## config.mk

```make
export PLATFORM = asap7
export DESIGN_NAME = hicore_lsu_ctrl
export DESIGN_NICKNAME = d
export VERILOG_FILES = /design/src/rtl/hicore_lsu_ctrl_pkg.sv /design/src/rtl/hicore_lsu_ctrl_extend.sv /design/src/rtl/hicore_lsu_ctrl.sv
export SDC_FILE = /design/constraint.sdc
export NUM_CORES = 1
export LEC_CHECK = 0
export BUFFER_PORTS_ARGS = -buffer_cell BUFx2_ASAP7_75t_R
export CORE_MARGIN = 2.5
export CORE_UTILIZATION = 47
export CORNER = WC
export DETAILED_ROUTE_END_ITERATION = 16
export MAX_ROUTING_LAYER = M5
export PLACE_DENSITY = 0.83
export SYNTH_ARGS = -nofsm -noshare
export SYNTH_HDL_FRONTEND = slang
export SYNTH_SLANG_ARGS = --single-unit
export TNS_END_PERCENT = 30
```

## constraint.sdc

```tcl
# times in ps, capacitances in fF
create_clock -name clk -period 420 [get_ports clk]
set_clock_uncertainty 10 [all_clocks]
set_input_delay 0 -clock clk [delete_from_list [all_inputs] [get_ports clk]]
set_output_delay 0 -clock clk [all_outputs]
set_load 1 [all_outputs]
```

## src/rtl/hicore_lsu_ctrl_pkg.sv

```systemverilog
// Shared HiCore LSU definitions: info bundle widths, exception bit indices,
// controller state and access-size encodings.
package hicore_lsu_ctrl_pkg;

  localparam int unsigned HICORE_EXCP_SIZE      = 16;
  localparam int unsigned HICORE_ROB_PTR_SIZE   = 5;
  localparam int unsigned HICORE_PC_SIZE        = 32;
  // {rob_ptr, pc, irq, excp}
  localparam int unsigned HICORE_ISSUE2ALU_SIZE =
    HICORE_ROB_PTR_SIZE + HICORE_PC_SIZE + 1 + HICORE_EXCP_SIZE;

  localparam int unsigned LOAD_ACC_FAULT  = 5;
  localparam int unsigned STORE_ACC_FAULT = 7;

  typedef enum logic [2:0] {
    LSU_IDLE  = 3'd0,
    LSU_CMD   = 3'd1,
    LSU_RSP   = 3'd2,
    LSU_WB    = 3'd3,
    LSU_DRAIN = 3'd4
  } lsu_state_e;

  typedef enum logic [1:0] {
    SZ_BYTE = 2'd0,
    SZ_HALF = 2'd1,
    SZ_WORD = 2'd2
  } lsu_size_e;

  // One-hot size flags to encoded size; anything malformed is treated as a word.
  function automatic lsu_size_e size_encode(input logic word, input logic half,
                                            input logic byt);
    lsu_size_e sz;
    case ({word, half, byt})
      3'b010:  sz = SZ_HALF;
      3'b001:  sz = SZ_BYTE;
      default: sz = SZ_WORD;
    endcase
    return sz;
  endfunction

endpackage

```

## src/rtl/hicore_lsu_ctrl_extend.sv

```systemverilog
// Load data alignment: selects the addressed byte/half lane of a bus word and
// sign- or zero-extends it to the full data width.
module hicore_lsu_ctrl_extend
  import hicore_lsu_ctrl_pkg::*;
#(
  parameter int unsigned DATA_W = 32
) (
  input  logic [DATA_W-1:0] rdata_i,
  input  logic [1:0]        addr_lo_i,
  input  lsu_size_e         size_i,
  input  logic              unsigned_i,
  output logic [DATA_W-1:0] data_o
);

  logic [7:0]  byte_lane;
  logic [15:0] half_lane;

  always_comb begin
    byte_lane = 8'(rdata_i >> {addr_lo_i, 3'b000});
    half_lane = 16'(rdata_i >> {addr_lo_i[1], 4'b0000});
    data_o    = rdata_i;
    case (size_i)
      SZ_BYTE: data_o = {{(DATA_W-8){~unsigned_i & byte_lane[7]}}, byte_lane};
      SZ_HALF: data_o = {{(DATA_W-16){~unsigned_i & half_lane[15]}}, half_lane};
      default: data_o = rdata_i;
    endcase
  end

endmodule

```

## src/rtl/hicore_lsu_ctrl.sv

```systemverilog
// Load/store controller: one request at a time through a cmd/rsp bus transaction,
// with load extension, bus-error merge into the exception field and flush handling.
module hicore_lsu_ctrl
  import hicore_lsu_ctrl_pkg::*;
#(
  parameter int unsigned ADDR_W = 32,
  parameter int unsigned DATA_W = 32,
  parameter int unsigned INFO_W = HICORE_ISSUE2ALU_SIZE,
  parameter int unsigned EXCP_W = HICORE_EXCP_SIZE
) (
  input  logic                clk,
  input  logic                rst_n,

  input  logic                i_lsu_valid,
  output logic                o_lsu_ready,
  input  logic                i_lsu_cancel,
  input  logic                i_lsu_read,
  input  logic                i_lsu_unsigned,
  input  logic                i_lsu_word,
  input  logic                i_lsu_short,
  input  logic                i_lsu_byte,
  input  logic [ADDR_W-1:0]   i_lsu_addr,
  input  logic [DATA_W-1:0]   i_lsu_wdata,
  input  logic [DATA_W/8-1:0] i_lsu_wmask,
  input  logic [INFO_W-1:0]   i_lsu_info,

  output logic                o_bus_cmd_valid,
  input  logic                i_bus_cmd_ready,
  output logic                o_bus_cmd_read,
  output logic [ADDR_W-1:0]   o_bus_cmd_addr,
  output logic [DATA_W-1:0]   o_bus_cmd_wdata,
  output logic [DATA_W/8-1:0] o_bus_cmd_wmask,

  input  logic                i_bus_rsp_valid,
  output logic                o_bus_rsp_ready,
  input  logic [DATA_W-1:0]   i_bus_rsp_rdata,
  input  logic                i_bus_rsp_err,

  output logic                o_wb_valid,
  input  logic                i_wb_ready,
  output logic [DATA_W-1:0]   o_wb_data,
  output logic [INFO_W-1:0]   o_wb_info,

  input  logic                flush
);

  lsu_state_e          state_q,    state_d;
  logic                read_q,     read_d;
  logic                unsigned_q, unsigned_d;
  lsu_size_e           size_q,     size_d;
  logic [ADDR_W-1:0]   addr_q,     addr_d;
  logic [DATA_W-1:0]   wdata_q,    wdata_d;
  logic [DATA_W/8-1:0] wmask_q,    wmask_d;
  logic [INFO_W-1:0]   info_q,     info_d;
  logic [DATA_W-1:0]   wb_data_q,  wb_data_d;

  logic [DATA_W-1:0]   ext_data;
  logic [EXCP_W-1:0]   err_excp;
  logic [EXCP_W-1:0]   merged_excp;
  logic                accept;

  hicore_lsu_ctrl_extend #(
    .DATA_W (DATA_W)
  ) u_extend (
    .rdata_i    (i_bus_rsp_rdata),
    .addr_lo_i  (addr_q[1:0]),
    .size_i     (size_q),
    .unsigned_i (unsigned_q),
    .data_o     (ext_data)
  );

  assign accept = i_lsu_valid & ~i_lsu_cancel & ~flush;

  always_comb begin
    err_excp = '0;
    if (i_bus_rsp_err) begin
      if (read_q) err_excp[LOAD_ACC_FAULT]  = 1'b1;
      else        err_excp[STORE_ACC_FAULT] = 1'b1;
    end
    merged_excp = info_q[EXCP_W-1:0] | err_excp;
  end

  always_comb begin
    state_d    = state_q;
    read_d     = read_q;
    unsigned_d = unsigned_q;
    size_d     = size_q;
    addr_d     = addr_q;
    wdata_d    = wdata_q;
    wmask_d    = wmask_q;
    info_d     = info_q;
    wb_data_d  = wb_data_q;

    case (state_q)
      LSU_IDLE: begin
        if (accept) begin
          read_d     = i_lsu_read;
          unsigned_d = i_lsu_unsigned;
          size_d     = size_encode(i_lsu_word, i_lsu_short, i_lsu_byte);
          addr_d     = i_lsu_addr;
          wdata_d    = i_lsu_wdata;
          wmask_d    = i_lsu_wmask;
          info_d     = i_lsu_info;
          wb_data_d  = '0;
          // AGU-flagged exceptions complete straight away without touching the bus
          if (i_lsu_info[EXCP_W-1:0] != '0) state_d = LSU_WB;
          else                              state_d = LSU_CMD;
        end
      end
      LSU_CMD: begin
        if (flush) begin
          if (i_bus_cmd_ready) state_d = LSU_DRAIN;
          else                 state_d = LSU_IDLE;
        end else if (i_bus_cmd_ready) begin
          state_d = LSU_RSP;
        end
      end
      LSU_RSP: begin
        // A flush racing the response still consumes it, so nothing is left to drain
        if (flush) begin
          if (i_bus_rsp_valid) state_d = LSU_IDLE;
          else                 state_d = LSU_DRAIN;
        end else if (i_bus_rsp_valid) begin
          state_d                = LSU_WB;
          info_d[EXCP_W-1:0]     = merged_excp;
          if (merged_excp != '0 || !read_q) wb_data_d = '0;
          else                              wb_data_d = ext_data;
        end
      end
      LSU_WB: begin
        if (flush || i_wb_ready) state_d = LSU_IDLE;
      end
      LSU_DRAIN: begin
        if (i_bus_rsp_valid) state_d = LSU_IDLE;
      end
      default: state_d = LSU_IDLE;
    endcase
  end

  always_ff @(posedge clk or negedge rst_n) begin
    if (!rst_n) begin
      state_q    <= LSU_IDLE;
      read_q     <= 1'b0;
      unsigned_q <= 1'b0;
      size_q     <= SZ_BYTE;
      addr_q     <= '0;
      wdata_q    <= '0;
      wmask_q    <= '0;
      info_q     <= '0;
      wb_data_q  <= '0;
    end else begin
      state_q    <= state_d;
      read_q     <= read_d;
      unsigned_q <= unsigned_d;
      size_q     <= size_d;
      addr_q     <= addr_d;
      wdata_q    <= wdata_d;
      wmask_q    <= wmask_d;
      info_q     <= info_d;
      wb_data_q  <= wb_data_d;
    end
  end

  assign o_lsu_ready     = (state_q == LSU_IDLE);
  assign o_bus_cmd_valid = (state_q == LSU_CMD);
  assign o_bus_rsp_ready = (state_q == LSU_RSP) || (state_q == LSU_DRAIN);
  assign o_wb_valid      = (state_q == LSU_WB);

  assign o_bus_cmd_read  = read_q;
  assign o_bus_cmd_addr  = {addr_q[ADDR_W-1:2], 2'b00};
  assign o_bus_cmd_wdata = wdata_q;
  assign o_bus_cmd_wmask = wmask_q;
  assign o_wb_data       = wb_data_q;
  assign o_wb_info       = info_q;

endmodule

```

==> results.ini, run 1 <==
[worst_setup_path]
path_cells=BUFx3 -> NAND2x2 -> OR2x2 -> OR4x1 -> OR3x1 -> BUFx6f -> OAI22x1
worstRegToRegCells=7
path_class=register to register
r2r_start=state_q[2]$_DFFE_PN0P_
r2r_slack_ps=-15
slowest_delay_ps=104
worstPathRequired_ps=504
cp_slowest_cell=DFFASRHQNx1
critPathMaxFanout=16
start_kind=register
end_kind=register
crit_arrival_ps=518
r2r_end=o_wb_data[29]$_DFFE_PN0P_

[layout]
antenna_cells=0
final_util_pct=82.9
final_common_cell=BUFx2
fill_cells=801
fin_nets=2150
final_cell_mix=1000 x BUFx2, 181 x INVx1, 161 x DFFASRHQNx1, 161 x TIEHIx1, 144 x AO21x1
areaGrowthSynthToFinish_pct=73.5
stdcell_count=2111
drive_gt1_share_pct=57.2

[pwr]
power.switching_uw=737
combPwrFrac_pct=52.5
switching_share_pct=38.8
clock_power_share_pct=17.2
seq_power_share_pct=30.3
peakVddDrop_mv=4.53
p_leak_nw=2320
finalPower_mw=1.90
powerDensity_nw_per_um2=9250
p_int_mw=1.16

[status]
status=complete, but fails checks
violations=negative setup slack

[timing]
post-route-period-util_pct=104
setup_ws_ps=-14.8
fin_crit_ps=435
maxSlewViolCount=0
grt_setup_unrepaired=yes
worst_pin_slew_ps=178
setup_violations=23
hold_viol=0
relSlewSlack_pct=44.3
setup_tns_ps=-230
clock.fmax_mhz=2300

[routing]
ant_nets=0
drt_iter0_drc=495
wl_per_cell_um=2.70
route.detailed.drc=0
wl_m2_um=1280
wl_m4_um=956
route.m3.wl_um=2830
dr.pass1.iters=6
top_layer=M5
routed_wl_um=5690
vias=14417
vias_per_cell=6.83

[floorplan]
io_pins=327
die_x_um=20.9
die-area_um2=436
core_um2=248
initial_utilization_pct=47.8
dieHeight_um=20.9
rows=58

[synth]
synth_top_area_share_pct=51.6
async_flop_share_pct=100
synth_ff_type=DFFASRHQNx1
synth_top_cell_by_area=DFFASRHQNx1
syn_inst=865
synth_area_leaders=DFFASRHQNx1 52%, AO21x1 11%, AND3x1 9.8%
syn_avg_cell_area_um2=0.137
synthDistinctLibCells=38
ys_ff_latch=161
synth_warnings=1
synth_seq_area_share_pct=51.6
synth_area_um2=118

[global_routing]
grt-ovfl-total=0
first_global_vias=11117
grtUsageTotal_pct=15.6
grt_max_degree=55
grt_pass1_wl_um=6500

[job]
cap_violations=0

[hold_path]
hold_path_depth=6
hold_class=primary input to register
min-delay-start=i_bus_rsp_rdata[8]
worstHoldEndpoint=o_wb_data[8]$_DFFE_PN0P_

[clock_tree]
cts_num_sinks=161
cts_buffers=17
cts-root-buf=BUFx4
cts.clk_slew.worst_paths_ps=29
cts_tree=built
cts_buffer_depth=2
h-tree-depth=4
clk_latency_ps=129

[placement]
dp.cells=1426
dpl.hpwl_um=2860
io_buffers=324
dp_worst_setup_slack_ps=-2.75
gp_congestion=0.632

state kept, by name, indices dropped and copies added, names as in the netlist:
name / count
state_q: 3
addr_q: 32
o_wb_data: 32
o_wb_info: 54
o_bus_cmd_read: 1
unsigned_q: 1
o_bus_cmd_wmask: 4
o_bus_cmd_wdata: 32
size_q: 2
power by group through the flow:
stage	registers [mW]	logic, mW	clock network, mW
after global routing	0.579	1.03	0.336
after detailed placement	0.568	0.788	0
after global placement	0.564	0.782	0
after floorplan	0.558	0.536	0
final	0.575	0.998	0.326
after CTS	0.560	0.857	0.318
cell usage after synthesis (all sizes together), types with 4 or more instances:
master / count
OR4: 6
BUF: 100
OAI22: 16
AO22: 9
OR3: 4
AOI21: 6
INV: 183
OA21: 7
AO21: 145
OA211: 16
DFFASRHQN: 161
AND4: 5
AND3: 132
OR2: 13
NAND2: 8
AND2: 14
AO222: 8
AO32: 9
AO221: 7
worst max path at each step:
stage / from / end / slack, ps / cells past startpoint
floorplan: o_wb_info[1]$_DFFE_PN0P_ / o_wb_data[14]$_DFFE_PN0P_ / -6 / 7
detailed placement: state_q[2]$_DFFE_PN0P_ / o_wb_data[30]$_DFFE_PN0P_ / -3 / 6
global route: state_q[1]$_DFFE_PN0P_ / o_wb_data[31]$_DFFE_PN0P_ / -23 / 6
global placement: o_wb_info[2]$_DFFE_PN0P_ / o_wb_data[30]$_DFFE_PN0P_ / 1 / 6
CTS: o_wb_info[4]$_DFFE_PN0P_ / o_wb_data[26]$_DFFE_PN0P_ / -2 / 6
finish: state_q[2]$_DFFE_PN0P_ / o_wb_data[29]$_DFFE_PN0P_ / -15 / 7
metrics by stage:
step	hold WS (ps)	cell area (um^2)
after floorplan	-38.2	126
after global placement	11.3	151
after detailed placement	11.5	151
after CTS	-102	179
after global routing	4.51	205
final	7.15	205
routing by layer:
| layer | vias to the layer above | track usage (%) |
|---|---|---|
| M1 | 4886 | - |
| M2 | 7209 | 21.5 |
| M3 | 1909 | 24.5 |
| M4 | 413 | 6.45 |
| M5 | 0 | 6.63 |
| M6 | 0 | - |
| M7 | - | - |
repair_timing:
item | in CTS | in global routing
endpoints found under the hold margin | 322 | 143
endpoints found under the setup margin | 18 | 100
gates cloned | 1 | 1
hold buffers | 293 | 349
pin swaps | 2 | 2
setup buffers | 2 | 7
cell families after synthesis:
kind of cell,after synthesis,share of synthesized area [%]
compound gates,228,20.1
buf+inv,283,13.5
simple gates,188,14.3
flops,161,51.6
xor+xnor,3,0.407
other cells,2,0.0739
cell type report:
| type | count | area (um^2) | area share [%] |
|---|---|---|---|
| tie cells | 163 | 7.13 | 3.47 |
| clock inverters | 13 | 2.46 | 1.20 |
| well taps | 116 | 3.38 | 1.65 |
| clock buffers | 19 | 3.75 | 1.83 |
| inverters | 183 | 8.05 | 3.92 |
| flip-flops and latches | 161 | 61.0 | 29.7 |
| repair buffers | 1036 | 77.9 | 37.9 |
| multi-input cells | 420 | 41.7 | 20.3 |
critical path, delay by kind of cell (launching register included):
family / cells / cell delay (ps)
AND/OR/NAND/NOR: 4 / 169
flip-flops: 1 / 104
buffers and inverters: 2 / 86
AO/OA/AOI/OAI: 1 / 28
(Power assumes the default switching activity.)
==> run 2, diff against run 1 <==
CTS_BUF_LIST = BUFx16f_ASAP7_75t_R   (was default)
==> results.ini, run 2 (synthesized netlist as in run 1, its figures left out) <==
[status]
status=complete, but fails checks
violations=negative setup slack

[timing]
maxSlewViolCount=0
setup_ws_ps=-9.67
setup_violations=17
clock.fmax_mhz=2330
hold_viol=0
post-route-period-util_pct=102
grt_setup_unrepaired=yes
worst_pin_slew_ps=174
setup_tns_ps=-107
relSlewSlack_pct=45.6
fin_crit_ps=430

[clock_tree]
clk_latency_ps=84
cts.clk_slew.worst_paths_ps=23
cts-root-buf=BUFx16f
h-tree-depth=4
cts_buffers=17
cts_buffer_depth=2
cts_num_sinks=161
cts_tree=built

[routing]
wl_m4_um=743
route.detailed.drc=0
routed_wl_um=4330
ant_nets=0
vias_per_cell=6.74
wl_per_cell_um=2.45
dr.pass1.iters=4
vias=11949
wl_m2_um=1110
drt_iter0_drc=381
route.m3.wl_um=2100

[pwr]
finalPower_mw=1.84
peakVddDrop_mv=5.31
p_leak_nw=1920
powerDensity_nw_per_um2=10100

[worst_setup_path]
worst-path-stages=6
critPathMaxFanout=16
path_class=register to register
crit_arrival_ps=465
slowest_delay_ps=92
r2r_end=o_wb_data[28]$_DFFE_PN0P_
r2r_slack_ps=-10
end_kind=register
critPathBufInv=1
worstPathRequired_ps=456
worstRegToRegCells=6
start_kind=register
critPathTopFamily=simple AND/OR/NAND/NOR gates
cp_slowest_cell=DFFASRHQNx1
r2r_start=o_wb_info[1]$_DFFE_PN0P_
path_cells=NAND2x1 -> OR5x1 -> OR4x1 -> OR3x1 -> BUFx6f -> OAI22x1

[placement]
dp.cells=1426
io_buffers=324
dpl.hpwl_um=2860
gp_congestion=0.632
placed_area_um2=151

[hold_path]
hold_path_depth=5
hold_class=primary input to register
min-delay-start=i_lsu_info[50]
worstHoldEndpoint=o_wb_info[50]$_DFFE_PN0P_

[global_routing]
grt_max_degree=55
first_global_vias=10973
grt_pass1_wl_um=6230
grtUsageTotal_pct=14.8
grt-ovfl-total=0

[layout]
fill_cells=973
final_common_cell=BUFx2
antenna_cells=0
final_cell_mix=664 x BUFx2, 181 x INVx1, 161 x DFFASRHQNx1, 161 x TIEHIx1, 143 x AO21x1
drive_gt1_share_pct=48.4
design_area_um2=182
areaGrowthSynthToFinish_pct=53.7
stdcell_count=1772
largest_reg_flops=54
fin_nets=1811

[job]
cap_violations=0

[floorplan]
die_x_um=20.9
initial_utilization_pct=47.8
rows=58
io_pins=327
die-area_um2=436
core_um2=248
dieHeight_um=20.9

run 2: cell type report:
class | instances | area (um^2) | area share [%]
inverter | 183 | 8.05 | 4.42
timing repair buffer | 698 | 53.0 | 29.1
clock inverter | 15 | 2.58 | 1.42
tap | 116 | 3.38 | 1.86
clock buffer | 17 | 5.45 | 3.00
tie | 163 | 7.13 | 3.92
sequential | 161 | 61.0 | 33.6
multi-input combinational | 419 | 41.3 | 22.7
run 2: worst max path at each step:
stage                             startpoint                   endpoint
floorplan           o_wb_info[1]$_DFFE_PN0P_  o_wb_data[14]$_DFFE_PN0P_
global placement    o_wb_info[2]$_DFFE_PN0P_  o_wb_data[30]$_DFFE_PN0P_
detailed placement    state_q[2]$_DFFE_PN0P_  o_wb_data[30]$_DFFE_PN0P_
CTS                 o_wb_info[4]$_DFFE_PN0P_  o_wb_data[26]$_DFFE_PN0P_
global route          state_q[1]$_DFFE_PN0P_  o_wb_data[28]$_DFFE_PN0P_
finish              o_wb_info[1]$_DFFE_PN0P_  o_wb_data[28]$_DFFE_PN0P_
run 2: routing by layer:
| metal | global-route usage, % | share of wire, % | vias up |
|---|---|---|---|
| M5 | 5.44 | 8.6 | 0 |
| M1 | - | - | 4208 |
| M2 | 20.7 | 26 | 6146 |
| M6 | - | 0 | 0 |
| M7 | - | 0 | - |
| M3 | 23.5 | 48 | 1340 |
| M4 | 5.98 | 17 | 255 |
run 2: through the flow:
step           hold slack [ps]  worst slack, ps  utilization (%)
2_1_floorplan            -38.2            -5.70                -
3_3_place_gp              11.3             1.01             60.8
4_1_cts                  -38.0           -0.904             72.7
3_5_place_dp              11.5            -2.75             60.8
6_report                  4.57            -9.67             73.4
5_1_grt                  0.353            -17.8             73.4
run 2: repair_timing:
item | 4_1_cts | 5_1_grt
hold endpoints to repair | 212 | 11
setup buffers | 3 | 3
setup endpoints to repair | 17 | 92
hold buffers | 293 | 14
pin swaps | 1 | 2
cloned | 0 | 1
run 2: where the power goes:
part	internal, mW	total [mW]	switching [mW]	leakage (nW)
clock network	0.234	0.406	0.172	146
logic	0.427	0.868	0.440	1430
registers	0.510	0.569	0.0587	353
total	1.17	1.84	0.671	1920
run 2: tightest hold or removal path, stage by stage:
cell	delay (ps)
BUFx2	23
BUFx2	26
BUFx2	26
AND3x1	21
AO21x1	26
